$ cat src/rtl/wb_conbus_slv_dec_pkg.sv
`default_nettype none
// wb_conbus_pkg: shared types and helpers for the wb_conbus slave-side decoder.
package wb_conbus_pkg;

  typedef enum logic [1:0] {
    IDLE   = 2'd0,
    ACTIVE = 2'd1,
    ERR    = 2'd2
  } state_t;

  typedef enum logic [1:0] {
    CAUSE_UNMAPPED = 2'd0,
    CAUSE_TIMEOUT  = 2'd1,
    CAUSE_SLVERR   = 2'd2
  } err_cause_t;

  // Width of the slave index taken from the top address bits.
  function automatic int idx_width(input int num_slaves);
    return (num_slaves <= 2) ? 1 : $clog2(num_slaves);
  endfunction

endpackage
`default_nettype wire

$ cat src/rtl/wb_conbus_slv_dec_to_cnt.sv
`default_nettype none
// wb_conbus_to_cnt: saturating timeout counter; hit flags the increment that reaches TIMEOUT.
module wb_conbus_to_cnt #(
  parameter int TIMEOUT = 255
) (
  input  logic clk,
  input  logic rst,
  input  logic clr,
  input  logic inc,
  output logic hit
);

  localparam int CW = $clog2(TIMEOUT + 1);
  localparam logic [CW-1:0] LIMIT = CW'(TIMEOUT);

  logic [CW-1:0] cnt;

  always_ff @(posedge clk) begin
    if (!rst || clr) begin
      cnt <= '0;
    end else if (inc && (cnt != LIMIT)) begin
      cnt <= cnt + 1'b1;
    end
  end

  // Combinational so that a response in the same cycle can still override it.
  assign hit = inc && (cnt == (LIMIT - 1'b1));

endmodule
`default_nettype wire

$ cat src/rtl/wb_conbus_slv_dec.sv
`default_nettype none
// wb_conbus_slv_dec: decodes the granted master onto NUM_SLAVES slaves and routes responses back.
// Optional sticky error log enabled by WB_CONBUS_ERR_LOG_EN.
module wb_conbus_slv_dec
  import wb_conbus_pkg::*;
#(
  parameter int                    NUM_SLAVES = 8,
  parameter int                    AW         = 32,
  parameter int                    DW         = 32,
  parameter logic [NUM_SLAVES-1:0] SLV_MASK   = '1,
  parameter int                    TIMEOUT    = 255
) (
  input  logic                     clk,
  input  logic                     rst,
  input  logic [AW-1:0]            m_adr_i,
  input  logic [DW-1:0]            m_dat_i,
  input  logic [DW/8-1:0]          m_sel_i,
  input  logic                     m_we_i,
  input  logic                     m_cyc_i,
  input  logic                     m_stb_i,
  output logic [DW-1:0]            m_dat_o,
  output logic                     m_ack_o,
  output logic                     m_err_o,
  output logic                     m_rty_o,
  output logic [AW-1:0]            s_adr_o,
  output logic [DW-1:0]            s_dat_o,
  output logic [DW/8-1:0]          s_sel_o,
  output logic                     s_we_o,
  output logic [NUM_SLAVES-1:0]    s_cyc_o,
  output logic [NUM_SLAVES-1:0]    s_stb_o,
  input  logic [NUM_SLAVES*DW-1:0] s_dat_i,
  input  logic [NUM_SLAVES-1:0]    s_ack_i,
  input  logic [NUM_SLAVES-1:0]    s_err_i,
  input  logic [NUM_SLAVES-1:0]    s_rty_i
`ifdef WB_CONBUS_ERR_LOG_EN
  ,
  input  logic                     err_clr_i,
  output logic                     err_valid_o,
  output logic [AW-1:0]            err_adr_o,
  output logic [1:0]               err_cause_o
`endif
);

  localparam int IW = idx_width(NUM_SLAVES);

  state_t        state;
  state_t        state_nxt;
  logic [IW-1:0] idx;
  logic [IW-1:0] sel_q;
  logic          req;
  logic          sel_ack;
  logic          sel_err;
  logic          sel_rty;
  logic          resp;
  logic          to_clr;
  logic          to_inc;
  logic          to_hit;

  assign idx     = m_adr_i[AW-1 -: IW];
  assign req     = m_cyc_i & m_stb_i;
  assign sel_ack = s_ack_i[sel_q];
  assign sel_err = s_err_i[sel_q];
  assign sel_rty = s_rty_i[sel_q];
  assign resp    = sel_ack | sel_err | sel_rty;

  assign s_adr_o = m_adr_i;
  assign s_dat_o = m_dat_i;
  assign s_sel_o = m_sel_i;
  assign s_we_o  = m_we_i;

  assign to_clr = (state != ACTIVE);
  assign to_inc = (state == ACTIVE) & m_cyc_i & ~resp;

  wb_conbus_to_cnt #(
    .TIMEOUT (TIMEOUT)
  ) u_to_cnt (
    .clk (clk),
    .rst (rst),
    .clr (to_clr),
    .inc (to_inc),
    .hit (to_hit)
  );

  always_ff @(posedge clk) begin
    if (!rst) begin
      state <= IDLE;
      sel_q <= '0;
    end else begin
      state <= state_nxt;
      if ((state == IDLE) && req) begin
        sel_q <= idx;
      end
    end
  end

  // Abort beats response beats timeout, so a late ack never turns into an err.
  always_comb begin
    state_nxt = state;
    case (state)
      IDLE: begin
        if (req) begin
          state_nxt = SLV_MASK[idx] ? ACTIVE : ERR;
        end
      end
      ACTIVE: begin
        if (!m_cyc_i || resp) begin
          state_nxt = IDLE;
        end else if (to_hit) begin
          state_nxt = ERR;
        end
      end
      ERR:     state_nxt = IDLE;
      default: state_nxt = IDLE;
    endcase
  end

  always_comb begin
    s_cyc_o = '0;
    s_stb_o = '0;
    m_dat_o = '0;
    m_ack_o = 1'b0;
    m_err_o = 1'b0;
    m_rty_o = 1'b0;
    case (state)
      ACTIVE: begin
        s_cyc_o[sel_q] = m_cyc_i;
        s_stb_o[sel_q] = m_stb_i;
        m_dat_o        = m_stb_i ? s_dat_i[sel_q*DW +: DW] : '0;
        m_ack_o        = m_stb_i & sel_ack;
        m_err_o        = m_stb_i & sel_err;
        m_rty_o        = m_stb_i & sel_rty;
      end
      ERR:     m_err_o = 1'b1;
      default: ;
    endcase
  end

`ifdef WB_CONBUS_ERR_LOG_EN
  logic       to_err_q;
  err_cause_t cause;

  // Remembers whether ERR was entered from ACTIVE (timeout) or IDLE (unmapped).
  always_ff @(posedge clk) begin
    if (!rst) begin
      to_err_q <= 1'b0;
    end else if (state_nxt == ERR) begin
      to_err_q <= (state == ACTIVE);
    end
  end

  always_comb begin
    cause = CAUSE_SLVERR;
    if (state == ERR) begin
      cause = to_err_q ? CAUSE_TIMEOUT : CAUSE_UNMAPPED;
    end
  end

  always_ff @(posedge clk) begin
    if (!rst) begin
      err_valid_o <= 1'b0;
      err_adr_o   <= '0;
      err_cause_o <= '0;
    end else if (m_err_o && (!err_valid_o || err_clr_i)) begin
      err_valid_o <= 1'b1;
      err_adr_o   <= m_adr_i;
      err_cause_o <= cause;
    end else if (err_clr_i) begin
      err_valid_o <= 1'b0;
      err_adr_o   <= '0;
      err_cause_o <= '0;
    end
  end
`endif

endmodule
`default_nettype wire

$ cat config.mk
export PLATFORM = ihp-sg13g2
export DESIGN_NAME = wb_conbus_slv_dec
export DESIGN_NICKNAME = d
export VERILOG_FILES = /design/src/rtl/wb_conbus_slv_dec_pkg.sv /design/src/rtl/wb_conbus_slv_dec_to_cnt.sv /design/src/rtl/wb_conbus_slv_dec.sv
export SDC_FILE = /design/constraint.sdc
export NUM_CORES = 1
export LEC_CHECK = 0
export ABC_CLOCK_PERIOD_IN_PS = 2000
export BUFFER_PORTS_ARGS = -buffer_cell sg13g2_buf_2
export CORE_AREA = 20 20 133 181
export CTS_CLUSTER_DIAMETER = 50
export DETAILED_ROUTE_END_ITERATION = 8
export DIE_AREA = 0 0 153 201
export PLACE_DENSITY = 0.83
export SYNTH_ARGS = -nofsm -noshare
export SYNTH_HDL_FRONTEND = slang
export SYNTH_HIERARCHICAL = 1
export SYNTH_SLANG_ARGS = --single-unit
$ cat constraint.sdc
create_clock -name clk -period 2 [get_ports clk]
set_input_delay 0.4 -clock clk [delete_from_list [all_inputs] [get_ports clk]]
set_output_delay 0.4 -clock clk [all_outputs]
set_load 0.01 [all_outputs]
==> impl_results.md, run 1 <==
* Post-synthesis mux area share at 0.0464
* Die height at 201 um
* Sum of negative setup slack at 0 ns
* Synth Instances at 685
* HPWL after DPL at 28800 um
* Worst-margin pin slew at 0.389 ns
* Largest net degree at the start of global routing at 9
* Max Clock Freq at 527 MHz
* Crit Path Max Fanout at 8
* Crit Path Category: register to primary output
* First-pass GRT wire length at 44500 um
* Area after DPL at 9560 um^2
* Utilization after layout at 0.552
* Longest Clk Path Bufs at 2
* GPL Wtd Cong at 0.719
* Final #Nets at 1360
* Post-synthesis xor/xnor area fraction at 0
* Layout area overhead at 41.2%
* Metal2 WL at 14300 um
* Input/output buffers at 340
* # Taps at 0
* Initial Util at 0.391
* Row count at 41
* Worst path max stage delay at 0.24 ns
* Unique masters post-synth at 35
* Max-cap viol count at 0
* DRT Pass-1 Iters at 5
* CORE AREA at 17500 um^2
* Initial antenna violation count at 0
* Slowest-stage cell, CP: dfrbpq_1
* Clock buffer count from CTS at 3
* Routed WL at 32200 um
* Cell area after layout at 9660 um^2
* Critical path's top delay family: buffers and inverters
* Most frequent cells in the layout: 348 x buf_2, 139 x inv_1, 78 x nor2_1
* Worst VDD drop at 4.10 mV
* Slew headroom at 0.845
* Period Utilization, post-route at 0.949
* Count of filler cells inserted in the layout at 1086
* Routed length per instance at 32.0 um
* Crit start category: register
* CP most frequent cell: buf_1
* Total number of vias at 5867
* Syn_area_per_cell at 9.99 um^2
* Routed wl Metal3 at 15900 um
* Aggregate global-route resource usage at 0.137
* Static Leakage at 538 nW
* Post-synthesis sequential area ratio at 0.0931
* Power Density at 109 nW/um^2
* Residual DRC at 0
* Crit end category: primary output
* Vias per cell at 5.83
* DIE WIDTH at 153 um
* Iteration-0 DRC Markers at 391
* Overall power at 1.05 mW
* Synthesized area at 6840 um^2
* Final Max Tran Viols at 0
* Antenna cells at 0
* Min-Delay Path Class: register to register
* CTS clk-pin slew, worst paths at 0.03 ns
* Final hold viol count at 0
* Min cycle time layout at 1.90 ns
* WP data arrival at 1.50 ns
* Ys flop type: dfrbpq_1
* Vias in the first global route at 5702
* Cell Chain, Critical Path: buf_1, nand3b_1, buf_1, buf_1, nor2_1, nor4_1, a21oi_1, buf_2
* Remaining Overflow, GRT at 0
* Simple-gate share of the synthesized area at 0.437
* CTS sink cnt at 13
* Setup violations, final at 0
* Share of cells above drive strength 1 at 0.371
* Largest family of logic cells by synthesized area: simple AND/OR/NAND/NOR gates
* Max-fanout violation count at 0
* CP required at 1.60 ns
* YS warnings at 4
* RSZ-0062 raised after global routing: false
* CP bufs+invs at 4
* CTS root buffer: buf_8
* Most common cell after layout, fill and taps aside: buf_2
* Antenna Nets Post-Route at 0
* Clk_skew at 0.00223 ns
* DR WL Metal4 at 1970 um
* Htree depth at 1
* Insertion delay to the later sink of the worst-skew pair at 0.13 ns
* Compound-cell area share of the yosys netlist at 0.144
* TritonCTS clock tree: done
* IO Pins at 473
* Die area at 30800 um^2
* Status: completed
* Post-synthesis sequential element count at 13
## flip-flops by register name, indices dropped and copies added (netlist names)
name          cells
u_to_cnt/cnt      8
state             2
sel_q             3
## layout make-up
type / count / area, um^2 / share of cell area
Multi-Input combinational cell: 411 / 4310 / 0.447
Timing Repair Buffer: 427 / 3790 / 0.392
Inverter: 138 / 751 / 0.0778
Sequential cell: 13 / 637 / 0.0659
Tie cell: 13 / 94.3 / 0.00977
Clock buffer: 3 / 70.8 / 0.00733
Clock inverter: 1 / 5.44 / 0.000564
## per-stage QoR
step | instances | hold slack, ns | setup slack [ns]
floorplan | 696 | 0.284 | 0.396
global placement | 1002 | 0.311 | 0.252
detailed placement | 1002 | 0.314 | 0.208
CTS | 1006 | 0.325 | 0.0880
global route | 1006 | 0.349 | 0.0112
finish | 1006 | 0.330 | 0.102
## synthesized netlist by cell type, drive strengths merged (4+ instances only)
cell | number | area (um^2)
nand2b | 4 | 36.3
nand3b | 5 | 63.5
mux2 | 7 | 127
nor3 | 49 | 452
mux4 | 5 | 191
nand4 | 26 | 283
and4 | 5 | 74.4
nor2 | 79 | 577
and2 | 45 | 408
o21ai | 27 | 245
dfrbpq | 13 | 637
nor2b | 11 | 103
a221oi | 23 | 334
nor4 | 44 | 501
inv | 138 | 751
nand2 | 5 | 39.9
a21oi | 39 | 403
buf | 121 | 1150
and3 | 30 | 381
## worst register-to-register path: stages, from the launching register on
cell and delay [ns]:
dfrbpq_1 0.27, buf_8 0.13, buf_1 0.15, nand3b_1 0.11, a21oi_1 0.12, nor4_2 0.17, and2_1 0.17, and4_2 0.25
nand4_1 0.12, a221oi_1 0.15
## cells by family after synthesis
| kind of cell | Yosys count |
|---|---|
| and+or+nand+nor | 310 |
| buffers and inverters | 259 |
| AOI/OAI and AO/OA | 89 |
| DFF | 13 |
| muxes | 12 |
| other | 2 |
## per-layer routing
layer   vias to the layer above  global-route usage  part of all wire
Metal1                     2847                   -                 -
Metal2                     2709               0.313              0.44
Metal3                      309               0.233              0.49
Metal4                        2              0.0121             0.061
Metal5                        -                   0           0.00022
## path summary, 6_finish.rpt
check,start,end,slack (ns),cells past startpoint
hold reg to reg,u_to_cnt/cnt[2],u_to_cnt/cnt[2],0.33,2
setup reg to reg,sel_q[2],u_to_cnt/cnt[6],0.22,9
setup / recovery,sel_q[0],m_dat_o[31],0.10,8
hold / removal,u_to_cnt/cnt[2],u_to_cnt/cnt[2],0.33,2
## report_power, final
part	switching [mW]	total, mW	internal [mW]
clock network	0.0734	0.186	0.112
logic	0.234	0.504	0.270
registers	0.00328	0.359	0.356
total	0.310	1.05	0.739
## repair_timing
action | 4_1_cts | 5_1_grt
hold buffers | 0 | 0
setup endpoints to repair | 0 | 2
resized for setup | 0 | 3
setup buffers | 0 | 0
No activity file was read; power rests on OpenSTA's default activity.
==> inputs of run 2 (changes only) <==
--- a/config.mk
+++ b/config.mk
@@ -5,13 +5,16 @@
 export SDC_FILE = /design/constraint.sdc
 export NUM_CORES = 1
 export LEC_CHECK = 0
-export ABC_CLOCK_PERIOD_IN_PS = 2000
+export ABC_AREA = 1
+export ABC_CLOCK_PERIOD_IN_PS = 2400
 export BUFFER_PORTS_ARGS = -buffer_cell sg13g2_buf_2
-export CORE_AREA = 20 20 133 181
+export CELL_PAD_IN_SITES_DETAIL_PLACEMENT = 1
+export CELL_PAD_IN_SITES_GLOBAL_PLACEMENT = 2
+export CORE_AREA = 20 20 178 244
 export CTS_CLUSTER_DIAMETER = 50
 export DETAILED_ROUTE_END_ITERATION = 8
-export DIE_AREA = 0 0 153 201
-export PLACE_DENSITY = 0.83
+export DIE_AREA = 0 0 198 264
+export PLACE_DENSITY_LB_ADDON = 0.1
 export SYNTH_ARGS = -nofsm -noshare
 export SYNTH_HDL_FRONTEND = slang
 export SYNTH_HIERARCHICAL = 1
==> constraint.sdc (replaced) <==
create_clock -name clk -period 2.4 [get_ports clk]
set_input_delay 0.48 -clock clk [delete_from_list [all_inputs] [get_ports clk]]
set_output_delay 0.48 -clock clk [all_outputs]
set_load 0.01 [all_outputs]
==> run 2 against run 1 <==
Net effect:
- first-iteration DRC count decreased by 45%
- worst setup slack improved by 0.15 ns
- clock power decreased by 15%
- combinational power decreased by 16%
- critical path type unchanged
- critical endpoint is now m_dat_o[9]
- largest power group unchanged
- highest routed layer is now Metal4
==> impl_results.md, run 2 <==
* Share of cells above drive strength 1 at 0.482 (+0.111)
* Synthesized area at 5520 um^2 (-19%)
* WP data arrival at 1.67 ns (+0.17 ns)
* Pre-CTS setup slack at 0.394 ns (+0.186 ns)
* Hold Crit Depth at 2 (unchanged)
* YS warnings at 4 (unchanged)
* HPWL after DPL at 30800 um (+7.2%)
* Cell area after layout at 8150 um^2 (-16%)
* Synth top cells by count: 97 x a22oi_1, 71 x buf_1, 47 x and2_1
* Max Clock Freq at 465 MHz
* Most common cell after layout, fill and taps aside: buf_2
* Vias per cell at 5.76 (-1.3%)
* Biggest register: u_to_cnt/cnt
* Synth Instances at 520 (-24%)
* Non-Filler Instances at 822 (-18%)
* Combinational power share at 0.476 (-0.004)
* Antenna cells at 0 (unchanged)
* Metal2 WL at 15300 um (+6.6%)
* Longest Clk Path Bufs at 2 (unchanged)
* Clk_skew at 0.00187 ns (-0.000359 ns)
* Routed length per instance at 41.4 um (+29%)
* Worst VDD drop at 0.967 mV (-76%)
* Top flop regs: u_to_cnt/cnt (8), sel_q (3), state (2)
* DRT Pass-1 Iters at 4 (-1)
* CTS root buffer: buf_8
* Overall power at 0.886 mW (-16%)
* Sw Pwr at 0.271 mW (-13%)
* CTS sink cnt at 13 (unchanged)
* Min cycle time layout at 2.15 ns
* Layout area overhead at 47.6%
* CP most frequent cell: buf_1
* Die area at 52300 um^2 (+70%)
* Max-cap viol count at 0 (unchanged)
* # Taps at 0 (unchanged)
* Vias in the first global route at 5154 (-9.6%)
* Postcts setup bufs at 0 (unchanged)
* Crit start category: register
* CORE AREA at 34500 um^2 (+97%)
* Worst path max stage delay at 0.25 ns (about the same)
* Most frequent cells in the layout: 345 x buf_2, 97 x a22oi_1, 47 x and2_1, 47 x buf_1, 43 x a21oi_1
* CP required at 1.92 ns (+0.32 ns)
* CP bufs+invs at 4 (unchanged)
* Crit Path Category: register to primary output
* HP Start: u_to_cnt/cnt[6]
* Input/output buffers at 340 (unchanged)
* Hold Buf Count CTS at 0 (unchanged)
* DR WL Metal4 at 725 um (-63%)
* Row count at 58 (+41%)
* Crit end category: primary output
* Status: completed
* Initial Util at 0.160 (-0.231)
* Sum of negative setup slack at 0 ns (unchanged)
* Cell Chain, Critical Path: buf_1, nor3_2, buf_1, buf_1, a22oi_1, and2_1, a21oi_1, buf_2
* Worst r2r src: sel_q[0]
* Setup violations, final at 0 (unchanged)
* DIE WIDTH at 198 um (+29%)
* Placed insts at 818 (-18%)
* Ys flop type: dfrbpq_1
* Final worst setup slack at 0.251 ns (+0.149 ns)
* Total number of vias at 4733 (-19%)
* Antenna Nets Post-Route at 0 (unchanged)
* Min-Delay Path Class: register to register
* Hold_ws at 0.295 ns (-0.0347 ns)
* Synth area leader: a22oi_1
* Worst-margin pin slew at 0.434 ns (+0.0444 ns)
* R2r endpoint: u_to_cnt/cnt[1]
* Initial antenna violation count at 0 (unchanged)
* Max reg flops at 8 (unchanged)
* Htree depth at 1 (unchanged)
* Remaining Overflow, GRT at 0 (unchanged)
* Clock buffer count from CTS at 3 (unchanged)
* Slowest-stage cell, CP: dfrbpq_1
* Reg2reg setup slack at 0.53 ns (+0.31 ns)
* Slew headroom at 0.827 (-0.0177)
* Die height at 264 um (+31%)
* Residual DRC at 0 (unchanged)
* R2R depth at 15 (+6)
* RSZ-0062 raised after global routing: false
* CTS clk-pin slew, worst paths at 0.03 ns (about the same)
* Switching Share at 0.306 (+0.0102)
* Aggregate global-route resource usage at 0.0812 (-0.0555)
* TritonCTS clock tree: done
* Reg power frac at 0.345 (+0.003)
* Max-fanout violation count at 0 (unchanged)
* Iteration-0 DRC Markers at 217 (-45%)
* Insertion delay to the later sink of the worst-skew pair at 0.13 ns (about the same)
* Final #Nets at 1176 (-14%)
* Period Utilization, post-route at 0.895
* Hold Path End: u_to_cnt/cnt[6]
* Syn_area_per_cell at 10.6 um^2 (+6.4%)
* First-pass GRT wire length at 45200 um (+1.6%)
* Count leader, synth: a22oi_1
* Yosys top cell area share at 0.191 (+0.0808)
* Resize count post-CTS at 0 (unchanged)
* Highest metal used: Metal4
* IO Pins at 473 (unchanged)
* Post-synthesis sequential area ratio at 0.115 (+0.0222)
* Largest net degree at the start of global routing at 9 (unchanged)
* Unique masters post-synth at 33 (-5.7%)
* Crit Path Max Fanout at 8 (unchanged)
* Static Leakage at 1600 nW (+200%)
* Utilization after layout at 0.236 (-0.316)
* Area after DPL at 8080 um^2 (-16%)
* Top cells by area, synth: a22oi_1 19%, dfrbpq_1 12%, buf_1 9.3%
* Pint at 0.613 mW (-17%)
* GPL Wtd Cong at 0.639 (-11%)
* Power Density at 109 nW/um^2 (about the same)
* Critical path's top delay family: buffers and inverters
* Final Max Tran Viols at 0 (unchanged)
* Routed wl Metal3 at 18000 um (+13%)
* Clock share of power at 0.179 (about the same)
* Post-synthesis sequential element count at 13 (unchanged)
* Routed WL at 34000 um (+5.6%)
* Final hold viol count at 0 (unchanged)
## run 2: cells by family (layout without fill, tap and decap cells)
kind of cell,after synthesis,after routing,share of synthesized area
simple gates,190,190,0.314
compound gates,175,175,0.337
buf+inv,139,430,0.228
other cells,2,13,0.00263
flops,13,13,0.115
xor+xnor,1,1,0.00263
## run 2: final cells by class
type	instances	area, um^2
Inverter	31	200
Timing Repair Buffer	395	3530
Sequential cell	13	637
Clock buffer	3	70.8
Multi-Input combinational cell	366	3610
Tie cell	13	94.3
Fill cell	2828	26400
Clock inverter	1	5.44
## run 2: worst reg2reg max path, delay by kind of cell (launching register included)
| kind | cells | stage delay, ns |
|---|---|---|
| buf+inv | 4 | 0.58 |
| flops | 1 | 0.27 |
| simple gates | 11 | 0.91 |
## run 2: power groups by stage
stage,clock (mW),sequential (mW),combinational (mW)
2_1_floorplan,0,0.303,0.242
3_3_place_gp,0,0.308,0.423
3_5_place_dp,0,0.308,0.423
4_1_cts,0.162,0.305,0.424
5_1_grt,0.172,0.305,0.462
6_report,0.159,0.305,0.422
## run 2: routing by layer
metal   track usage  up-vias
Metal4      0.00213        0
Metal5            0        -
Metal2        0.174     2274
Metal3        0.150       95
Metal1            -     2364
## run 2: worst max-delay path by stage
stage                    start          end  slack, ns  depth (start not counted)
finish                sel_q[0]   m_dat_o[9]       0.25                          8
global route          sel_q[0]   m_dat_o[0]       0.11                          9
CTS                   sel_q[0]   m_dat_o[9]       0.24                          8
detailed placement    sel_q[0]   m_dat_o[9]       0.39                          8
global placement      sel_q[2]  m_dat_o[18]       0.44                          8
floorplan           s_rty_i[1]     state[1]       0.87                         13
==> inputs of run 3 (changes only) <==
--- a/config.mk
+++ b/config.mk
@@ -5,15 +5,14 @@
 export SDC_FILE = /design/constraint.sdc
 export NUM_CORES = 1
 export LEC_CHECK = 0
-export ABC_AREA = 1
 export ABC_CLOCK_PERIOD_IN_PS = 2400
 export BUFFER_PORTS_ARGS = -buffer_cell sg13g2_buf_2
 export CELL_PAD_IN_SITES_DETAIL_PLACEMENT = 1
 export CELL_PAD_IN_SITES_GLOBAL_PLACEMENT = 2
-export CORE_AREA = 20 20 178 244
+export CORE_AREA = 20 20 182 249
 export CTS_CLUSTER_DIAMETER = 50
 export DETAILED_ROUTE_END_ITERATION = 8
-export DIE_AREA = 0 0 198 264
+export DIE_AREA = 0 0 202 269
 export PLACE_DENSITY_LB_ADDON = 0.1
 export SYNTH_ARGS = -nofsm -noshare
 export SYNTH_HDL_FRONTEND = slang
==> constraint.sdc (replaced) <==
create_clock -name clk -period 2.4 [get_ports clk]
set_input_delay 0.48 -clock clk [delete_from_list [all_inputs] [get_ports clk]]
set_output_delay 0.48 -clock clk [all_outputs]
set_load 0.1 [all_outputs]
==> run 3 against run 2 <==
Net effect:
- non-clock buffer count grew 19
- count of clock-buffer cells in the layout is the same
- worst hold slack gained 0.024 ns
- global-route usage grew 1.1 points
- wire length grew 14%
- sequential share of layout area shrank 1.9 points
- clock skew shrank 0.00064 ns
- register-to-register slack lost 0.18 ns
- clock power is essentially flat
- maximum frequency shrank 2.2%
- first-iteration DRC count shrank 1.4%
- critical endpoint is now m_dat_o[16]
==> impl_results.md, run 3 (synthesis gave the netlist of run 1 again) <==
* Critical path's top delay family: buffers and inverters
* R2R depth at 10 (-5)
* Crit Path Category: register to primary output
* Status: completed
* Critical path destination: m_dat_o[16]
* Aggregate global-route resource usage at 0.0920 (+0.0108)
* RSZ-0062 raised after global routing: false
* Max-cap viol count at 0 (unchanged)
* First-pass GRT wire length at 53200 um (+18%)
* Max reg flops at 8 (unchanged)
* Crit end category: primary output
* Htree depth at 1 (unchanged)
* Share of cells above drive strength 1 at 0.375 (-0.107)
* Worst r2r src: sel_q[0]
* Crit path depth at 8 (unchanged)
* CTS clk-pin slew, worst paths at 0.03 ns (about the same)
* Most common cell after layout, fill and taps aside: buf_2
* Routed WL at 38700 um (+14%)
* DRT Pass-1 Iters at 4 (unchanged)
* Total number of vias at 5541 (+17%)
* CP bufs+invs at 4 (unchanged)
* Non-Filler Instances at 993 (+21%)
* Initial Util at 0.190 (+0.0295)
* Placed insts at 989 (+21%)
* Layout area overhead at 58.5%
* Final worst setup slack at 0.203 ns (-0.0480 ns)
* Final Max Tran Viols at 0 (unchanged)
* Pre-CTS setup slack at 0.320 ns (-0.0739 ns)
* Hold_ws at 0.319 ns (+0.0239 ns)
* Cell Chain, Critical Path: buf_1, nor2_1, buf_1, buf_1, and3_1, nor4_1, a21oi_2, buf_16
* # Taps at 0 (unchanged)
* Iteration-0 DRC Markers at 214 (-1.4%)
* Largest net degree at the start of global routing at 9 (unchanged)
* Vias in the first global route at 6160 (+20%)
* Vias per cell at 5.58 (-3.1%)
* CTS sink cnt at 13 (unchanged)
* Die height at 269 um (+1.9%)
* Sum of negative setup slack at 0 ns (unchanged)
* HPWL after DPL at 34900 um (+13%)
* Routed wl Metal3 at 18700 um (+3.6%)
* Worst VDD drop at 1.32 mV (+37%)
* GPL Wtd Cong at 0.618 (-3.2%)
* Input/output buffers at 340 (unchanged)
* Min cycle time layout at 2.20 ns (+0.0480 ns)
* CP required at 1.92 ns (about the same)
* CP most frequent cell: buf_1
* Count of filler cells inserted in the layout at 2865 (+1.3%)
* CORE AREA at 36100 um^2 (+4.5%)
* Final hold viol count at 0 (unchanged)
* Residual DRC at 0 (unchanged)
* Static Leakage at 1570 nW (-2.1%)
* Postcts setup bufs at 0 (unchanged)
* Crit start category: register
* Insertion delay to the later sink of the worst-skew pair at 0.13 ns (about the same)
* Max Clock Freq at 455 MHz (-2.2%)
* Remaining Overflow, GRT at 0 (unchanged)
* Final #Nets at 1347 (+15%)
* Metal2 WL at 19700 um (+29%)
* TritonCTS clock tree: done
* Slew headroom at 0.829 (+0.00186)
* Min-Delay Path Class: register to register
* Hold Buf Count CTS at 0 (unchanged)
* Critical path launch point: sel_q[1]
* IO Pins at 473 (unchanged)
* Die area at 54300 um^2 (+4.0%)
* Power Density at 89.1 nW/um^2 (-18%)
* Antenna cells at 0 (unchanged)
* Clock buffer count from CTS at 3 (unchanged)
* Clk_skew at 0.00124 ns (-0.000636 ns)
* Most frequent cells in the layout: 311 x buf_2, 139 x inv_1, 78 x nor2_1
* Crit Path Max Fanout at 8 (unchanged)
* Worst-margin pin slew at 0.429 ns (-0.00466 ns)
* R2r endpoint: u_to_cnt/cnt[6]
* Setup violations, final at 0 (unchanged)
* Row count at 59 (+1.7%)
* Reg2reg setup slack at 0.35 ns (-0.18 ns)
* Biggest register: u_to_cnt/cnt
* Max-fanout violation count at 0 (unchanged)
* Slowest-stage cell, CP: nor4_1
* DIE WIDTH at 202 um (+2.0%)
* Worst path max stage delay at 0.27 ns (+0.02 ns)
* Period Utilization, post-route at 0.915 (+0.0200)
* CTS root buffer: buf_8
* Resize count post-CTS at 0 (unchanged)
* Longest Clk Path Bufs at 2 (unchanged)
* Hold Crit Depth at 2 (unchanged)
* Top flop regs: u_to_cnt/cnt (8), sel_q (3), state (2)
* WP data arrival at 1.72 ns (+0.05 ns)
* Initial antenna violation count at 0 (unchanged)
* Routed length per instance at 39.0 um (-5.8%)
* DR WL Metal4 at 318 um (-56%)
* Antenna Nets Post-Route at 0 (unchanged)
-- run 3: cell count changes in the layout (fill, tap and decap cells not counted), sizes merged, moves of 12 or more --
cell | before | now
nand4 | 2 | 26
inv | 32 | 139
nor2 | 34 | 79
nand2 | 62 | 5
a22oi | 97 | 0
and3 | 0 | 30
buf | 398 | 417
o21ai | 15 | 27
nand3 | 16 | 3
nor4 | 1 | 44
nor3 | 8 | 49
-- run 3: per-stage QoR --
step | utilization | total power, mW | cell area [um^2]
finish | 0.301 | 0.966 | 10800
global route | 0.301 | 1.03 | 10800
CTS | 0.301 | 0.975 | 10800
detailed placement | 0.298 | 0.818 | 10800
global placement | 0.298 | 0.817 | 10800
floorplan | - | 0.768 | 6920
-- run 3: worst min path at each step --
stage,start,end,slack (ns)
final,u_to_cnt/cnt[2],u_to_cnt/cnt[2],0.32
after global placement,u_to_cnt/cnt[2],u_to_cnt/cnt[2],0.30
after floorplan,u_to_cnt/cnt[2],u_to_cnt/cnt[2],0.28
after detailed placement,u_to_cnt/cnt[2],u_to_cnt/cnt[2],0.31
after CTS,u_to_cnt/cnt[2],u_to_cnt/cnt[2],0.32
after global routing,u_to_cnt/cnt[2],u_to_cnt/cnt[2],0.35
-- run 3: tightest hold or removal path, cell delays in order, from the launching register on --
cell and delay [ns]:
dfrbpq_1 0.20, a21oi_1 0.05, nor3_1 0.04
-- run 3: layout make-up --
type / count / area (um^2) / share of cell area
Sequential cell: 13 / 637 / 0.0587
Clock buffer: 3 / 70.8 / 0.00653
Clock inverter: 1 / 5.44 / 0.000502
Tie cell: 13 / 94.3 / 0.00870
Inverter: 138 / 751 / 0.0693
Timing Repair Buffer: 414 / 4990 / 0.461
Multi-Input combinational cell: 411 / 4290 / 0.396
-- run 3: per-layer routing --
metal / part of all wire / vias to the layer above / global-route usage
Metal2: 0.51 / 2639 / 0.218
Metal4: 0.0082 / 0 / 0.00162
Metal1: - / 2818 / -
Metal5: 0 / - / 0
Metal3: 0.48 / 84 / 0.155
-- run 3: power by group --
| group | internal (mW) | total [mW] | switching [mW] |
|---|---|---|---|
| logic | 0.255 | 0.511 | 0.256 |
| clock network | 0.0938 | 0.156 | 0.0609 |
| registers | 0.297 | 0.300 | 0.00278 |
